File: config.mk
export PLATFORM = ihp-sg13g2
export DESIGN_NAME = fifo_2_unpack
export DESIGN_NICKNAME = d
export VERILOG_FILES = /design/src/rtl/fifo_2_unpack.sv
export SDC_FILE = /design/constraint.sdc
export NUM_CORES = 1
export LEC_CHECK = 0
export ABC_AREA = 1
export BUFFER_PORTS_ARGS = -buffer_cell sg13g2_buf_4
export CAP_MARGIN = 20
export CORE_ASPECT_RATIO = 1.4
export CORE_MARGIN = 20
export CORE_UTILIZATION = 61
export DETAILED_ROUTE_END_ITERATION = 8
export PLACE_DENSITY_LB_ADDON = 0.25
export SYNTH_ARGS = -nofsm -noshare
export SYNTH_HDL_FRONTEND = slang
export SYNTH_SLANG_ARGS = --single-unit
export TNS_END_PERCENT = 20
File: constraint.sdc
create_clock -name clk -period 1.6 [get_ports clk]
set_input_delay 0.24 -clock clk [delete_from_list [all_inputs] [get_ports clk]]
set_output_delay 0.24 -clock clk [all_outputs]
set_load 0.05 [all_outputs]
File: src/rtl/fifo_2_unpack.sv
// Pair-in / word-out FIFO: accepts (d1,d2) pairs and drains one word per pop, FWFT.
// Define FIFO2_UNPACK_HALF_ACCEPT_EN to store d1 alone when exactly one slot is free.
module fifo_2_unpack #(
    parameter int D_WIDTH    = 31,
    parameter int BUFF_WIDTH = 4
) (
    input  logic                  clk,
    input  logic                  reset,
    input  logic                  req,
    input  logic [D_WIDTH-1:0]    d1,
    input  logic [D_WIDTH-1:0]    d2,
    output logic                  ready_in,
    output logic [D_WIDTH-1:0]    q,
    output logic                  valid,
    input  logic                  pop,
    output logic [BUFF_WIDTH:0]   count,
    output logic                  overflow
);
    localparam int DEPTH = 1 << BUFF_WIDTH;
    localparam logic [BUFF_WIDTH:0] DEPTH_C = (BUFF_WIDTH+1)'(DEPTH);

    logic [D_WIDTH-1:0]    mem [DEPTH];
    logic [BUFF_WIDTH-1:0] head, tail;
    logic [BUFF_WIDTH:0]   free, count_next;
    logic                  wr_pair, wr_half, pop_ok, drop;

    // Space is judged on the pre-edge count only; a same-cycle pop never makes room.
    assign free     = DEPTH_C - count;
    assign ready_in = (free >= (BUFF_WIDTH+1)'(2));
    assign valid    = (count != '0);
    assign q        = mem[tail];

    assign wr_pair = req & ready_in;
`ifdef FIFO2_UNPACK_HALF_ACCEPT_EN
    assign wr_half = req & (free == (BUFF_WIDTH+1)'(1));
`else
    assign wr_half = 1'b0;
`endif
    assign drop    = req & ~ready_in;
    assign pop_ok  = pop & valid;

    // wr_pair and wr_half are exclusive, so {wr_pair,wr_half} is the word count written.
    assign count_next = count + (BUFF_WIDTH+1)'({wr_pair, wr_half})
                              - (BUFF_WIDTH+1)'(pop_ok);

    always_ff @(posedge clk) begin
        if (!reset) begin
            head     <= '0;
            tail     <= '0;
            count    <= '0;
            overflow <= 1'b0;
        end else begin
            if (wr_pair)
                head <= head + BUFF_WIDTH'(2);
            else if (wr_half)
                head <= head + BUFF_WIDTH'(1);
            if (pop_ok)
                tail <= tail + BUFF_WIDTH'(1);
            if (drop)
                overflow <= 1'b1;
            count <= count_next;
        end
    end

    // Storage is never cleared; gating on reset keeps reset dominant over req.
    always_ff @(posedge clk) begin
        if (reset) begin
            if (wr_pair || wr_half)
                mem[head] <= d1;
            if (wr_pair)
                mem[head + BUFF_WIDTH'(1)] <= d2;
        end
    end
endmodule

==> results by group, run 1 <==
Global route
  • Vias in the first global route: 21500
  • Largest net degree at the start of global routing: 17
  • GRT Util Overall: 13.1%
  • Metal4 GRT Util: 0.676%
  • First-pass GRT wire length: 153000 um
  • Metal3 Usage GRT: 19.3%
  • Grt total ovfl: 0
  • Metal2 Use GR: 34.0%
  • Antenna violations before repair: 0
  • GRT busiest layer: Metal2

Floorplan
  • Chip Width: 270 um
  • Row count: 84
  • Core area: 72900 um2
  • Num tapcells: 0
  • Starting Density: between 60% and 70%
  • Die ar.: 97700 um2
  • Ports: 105
  • Die Y-Extent: around 360 um

Routing
  • Vias per inst: between 6 and 7
  • Vias: 22600
  • Initial DRC Count: between 1500 and 2000
  • WL Metal2: 53000 um
  • DRT Wirelength: 102000 um
  • # DRC: 0
  • First drt pass iteration count: 5
  • Antenna Violating Nets Remaining: 0
  • WL Metal4: between 7000 and 8000 um
  • Routed wl Metal3: 42000 um
  • Routed WL per cell: between 20 and 30 um

Setup path
  • Slowest-stage cell, CP: dfrbpq_2
  • Worst EP arrival: 1480 ps
  • R2r startpoint: count[0]
  • Worst path required time: 1360 ps
  • Crit-path max FO: 8
  • Cell family with the largest share of critical-path delay: buffers and inverters
  • Worst path bufs/invs: 4
  • CP startpoint kind: register
  • Crit path kind: register to output pin
  • Worst-path cell chain: buf_8, buf_16, buf_16, o21ai_1, nand3_1, and2_1, a22oi_1, buf_8
  • CP endpoint kind: output pin
  • Slowest stage delay, CP: 200 ps

Run
  • # Max-Cap Violations: 0

Power
  • Pwr dens: 760 nW/um2
  • VDD IR max: roughly 14 mV
  • Cell leakage power: 1450 nW

Logic synthesis
  • Synth Instances: between 2000 and 3000
  • Share of the synthesized area in the top cell type: 55.6%
  • Synth top cells by count: 660 x o21ai_1, 650 x nand2_1, 513 x dfrbpq_1
  • Top-count cell post-synth: o21ai_1
  • Cell area after synthesis: 45200 um2
  • Avg Inst Size Synth: 15.9 um2
  • Synth area leader: dfrbpq_1
  • Post-synth top flop: dfrbpq_1
  • Synth top area cells: dfrbpq_1 56%, o21ai_1 13%, nand2_1 10%
  • Yosys reg bits: 513
  • Cell variety after synth: 26
  • Sequential-to-total area share from yosys stat: 55.6%
  • YS warnings: 1

STA
  • Worst-Margin Slew: ~280 ps
  • Max Clk Rate: between 500 and 600 MHz
  • Max-fanout violation count: 1
  • Final WS setup: -116 ps
  • Crit share post-route: 107%
  • Relative max-transition margin: between 80% and 90%
  • Max-slew violations: 0
  • Fin. Hold Viols: 0
  • Final setup vio count: 31
  • Period minus WS final: approximately 1700 ps
  • Layout Skew: a little under 8 ps
  • Unrepaired setup endpoints after global routing: true

Clocking
  • Reg clk slew, reported paths: 20 ps
  • Clk root buf: buf_16
  • Worst-skew pair later-pin latency: 330 ps
  • Number of buffers created by CTS: 82
  • # hold bufs at CTS: 0
  • H-tree depth: 4
  • CTS tree: built
  • Clock Path Buffers: 3
  • CTS sink count: approximately 510

Finish
  • Cell Count, Final, Fillers Out: roughly 3700
  • Nets: 3779
  • Layout area overhead: 26.4%
  • Share of layout cells above drive strength 1: about an eighth
  • Antenna cell count: 0
  • Finished Core Util: 78.4%

Place
  • Dpl ws: -46.6 ps
  • Detailed placer's ending HPWL: 72500 um
  • Placer Congestion: approximately 0.5
  • I/O Buffers: ~100
  • Dpl cells: 3623

Worst hold path
  • Worst min-delay path class: input port to register
  • Hold path start: req

Run status
  • Status: complete, but fails checks
  • Failing checks: max-fanout violations, negative setup slack
[layout by cell type, fill, tap and decap left out, drive strengths merged]
cell    instances
nand2         656
a22oi          13
tiehi         513
o21ai         660
dfrbpq        513
nor2b           4
a21oi         167
nor3            7
buf           595
and3            1
xnor2           3
nand3         252
inv           237
and2           23
nand2b         65
nor2           19
[state kept, by name, summed over array words and instances, names as in the netlist, named ones only]
register	cells
overflow	1
mem	496
head	3
tail	4
count	5
[cell families (layout without fill, tap and decap cells)]
family                    Yosys count  count (layout)  share of synthesized area [%]
xor gates and xnor gates            3               3                         0.0964
other                               1             513                         0.0161
AOI/OAI and AO/OA                 840             840                           16.9
and+or+nand+nor                  1027            1027                           18.0
DFF                               513             513                           55.6
buffers and inverters             457             832                           9.33
[path summary, 6_finish.rpt]
kind / end / slack [ps] / depth (start not counted)
min: overflow / 120 / 3
max reg2reg: mem[4][14] / -10 / 12
max: q[17] / -120 / 8
min reg2reg: tail[3] / 280 / 1
[worst reg2reg max path, delay by kind of cell, from the launching register on]
family / cells / stage delay [ps]
flip-flops: 1 / 220
buffers and inverters: 2 / 320
AO/OA/AOI/OAI: 1 / 70
AND/OR/NAND/NOR: 9 / 880
[cell type report]
| class | count | area [um2] |
|---|---|---|
| clock buffers | 98 | 4450 |
| clock inverters | 1 | 5.44 |
| fillers | 2818 | 15700 |
| inverters | 236 | 1300 |
| multi-input cells | 1870 | 16000 |
| flip-flops and latches | 513 | 25100 |
| tie cells | 513 | 3720 |
| repair buffers | 497 | 6510 |
[layer usage]
metal | share of wire, % | vias to the layer above
Metal3 | 41 | 1067
Metal2 | 52 | 10500
Metal4 | 6.9 | 11
Metal5 | 0.046 | -
Metal1 | - | 11000
[report_power, final]
group          total, mW  switching (mW)  internal, mW
Clock               13.0            4.08          8.88
Combinational       7.80            4.54          3.26
Sequential          22.7            1.16          21.5
Total               43.4            9.79          33.6
[stage by stage]
step	hold slack [ps]	TNS (ps)	power [mW]	area, um2
2_1_floorplan	257	0	27.0	48900
3_3_place_gp	268	0	29.1	51100
3_5_place_dp	277	-120	29.4	51100
4_1_cts	80.7	-3450	42.9	56500
5_1_grt	78.0	-7180	44.7	57100
6_report	118	-1790	43.4	57100
[timing repair]
item,CTS,global route
gates resized for setup,173,117
endpoints found under the setup margin,37,167
setup buffers,4,2
pin swaps,31,58
(Power assumes the default switching activity.)
==> run 2: changes to the inputs <==
- PLACE_DENSITY: unset -> 0.89
- PLACE_DENSITY_LB_ADDON: 0.25 -> unset
==> run 2 against run 1 <==
  * The flow still finishes with violations (max-fanout violations, negative setup slack)
  * Power up 2.9%
  * Register-to-register slack about the same
  * Fmax down 10%
  * Worst hold slack worse by 1.2 ps
  * Combinational power up 9.5%
  * Critical endpoint is now q[5]
  * Largest power group unchanged
==> results by group, run 2 (same netlist as run 1, synthesis figures left out) <==
Run status
  • Status: complete, but fails checks
  • Failing checks: max-fanout violations, negative setup slack

Setup path
  • Worst path required time: 1360 ps
  • Worst EP arrival: 1670 ps
  • Crit-path max FO: 8
  • CP endpoint kind: output pin
  • Crit path kind: register to output pin
  • CP startpoint kind: register

Floorplan
  • Starting Density: around 62%
  • Chip Width: 270 um
  • Core area: 72900 um2
  • Row count: 84
  • Ports: between 100 and 150
  • Num tapcells: 0
  • Die Y-Extent: 362 um
  • Die ar.: 97700 um2

Clocking
  • CTS sink count: between 500 and 600
  • Number of buffers created by CTS: between 80 and 90
  • Reg clk slew, reported paths: 30 ps
  • # hold bufs at CTS: 0
  • Clock Path Buffers: 3
  • H-tree depth: 4
  • CTS tree: built
  • Worst-skew pair later-pin latency: between 300 and 400 ps
  • Clk root buf: buf_16

Global route
  • Vias in the first global route: 23400
  • Grt total ovfl: 0
  • GRT Util Overall: approximately 15%
  • First-pass GRT wire length: approximately 180000 um
  • Largest net degree at the start of global routing: 17
  • Antenna violations before repair: 0

STA
  • Layout Skew: 22.0 ps
  • Period minus WS final: approximately 1900 ps
  • Fin. Hold Viols: 0
  • Hold WS: 116 ps
  • Final setup vio count: 33
  • Max-slew violations: 0
  • Crit share post-route: 119%
  • Final WS setup: -306 ps
  • Max Clk Rate: 525 MHz
  • Relative max-transition margin: between 80 and 90%
  • Unrepaired setup endpoints after global routing: true
  • Worst-Margin Slew: 321 ps
  • Max-fanout violation count: 1

Power
  • Power, Total: roughly 45 mW
  • Pwr dens: 779 nW/um2
  • Cell leakage power: 1540 nW
  • VDD IR max: between 15 and 20 mV

Routing
  • First drt pass iteration count: 6
  • Vias per inst: about 7.1
  • # DRC: 0
  • Vias: 26500
  • Initial DRC Count: 3716
  • DRT Wirelength: between 100000 and 150000 um
  • Routed WL per cell: 35.6 um
  • Antenna Violating Nets Remaining: 0

Place
  • Detailed placer's ending HPWL: 74500 um
  • Placer Congestion: 0.517
  • I/O Buffers: 104

Finish
  • Finished Core Util: roughly 79%
  • Fill cells: 2298
  • Nets: about 3800
  • Layout area overhead: 27.0%
  • Max reg flops: slightly below 500
  • Top Registers: mem (496), count (5), tail (4)
  • Antenna cell count: 0
  • Most frequent cells in the layout: 660 x o21ai_1, 629 x nand2_1, 513 x tiehi
  • Share of layout cells above drive strength 1: a little over an eighth
  • Most common cell after layout, fill and taps aside: o21ai_1
  • Largest Register: mem

Run
  • # Max-Cap Violations: 0

Worst hold path
  • Worst min-delay path class: input port to register
==> run 2: worst paths after layout <==
path	end	slack, ps	cells after the start	from
worst max-delay path	q[5]	-310	9	register
worst min-delay path	count[4]	120	3	reset
worst max register to register	mem[8][19]	-20	13	count[1]
worst min register to register	mem[15][9]	290	2	mem[15][9]
==> run 2: area by class of cell <==
| cell class | count | area, um2 | share of cell area [%] |
|---|---|---|---|
| clock inverter | 1 | 5.44 | 0.00949 |
| inverter | 236 | 1300 | 2.26 |
| timing repair buffer | 499 | 6700 | 11.7 |
| clock buffer | 98 | 4450 | 7.75 |
| multi-input combinational | 1870 | 16000 | 28.0 |
| sequential | 513 | 25100 | 43.8 |
| tie | 513 | 3720 | 6.49 |
==> run 2: critical path, cell delays in order (launching register included) <==
cell	delay (ps)
dfrbpq_2	230
buf_8	110
buf_2	130
buf_2	170
a21oi_2	110
o21ai_1	100
nand3_1	180
nand3_1	110
nand2_2	90
buf_8	110
==> run 2: timing repair <==
action	4_1_cts	5_1_grt
endpoints found under the setup margin	34	243
setup buffers	6	16
pin swaps	33	70
gates cloned	0	0
endpoints found under the hold margin	0	0
gates resized for setup	152	161
==> run 2: stage by stage <==
stage	TNS, ps	instances	instance area [um2]	worst slack (ps)
3_3_place_gp	0	3610	50900	95.2
6_report	-5620	3730	57400	-306
3_5_place_dp	0	3610	50900	34.1
4_1_cts	-4970	3715	56200	-197
5_1_grt	-9600	3730	57400	-394
2_1_floorplan	0	3353	48900	106
==> run 2: per-layer routing <==
layer / GRT usage, % / up-vias / routed length (um)
Metal5: 0 / - / 539
Metal4: 2.98 / 105 / 24200
Metal3: 20.9 / 3022 / 49400
Metal2: 40.2 / 12400 / 58700
Metal1: - / 11000 / -
==> run 2: report_power, final <==
| part | internal (mW) | switching (mW) | total [mW] |
|---|---|---|---|
| registers | 21.5 | 1.42 | 22.9 |
| clock network | 8.89 | 4.36 | 13.3 |
| logic | 3.21 | 5.32 | 8.54 |
| total | 33.6 | 11.1 | 44.7 |
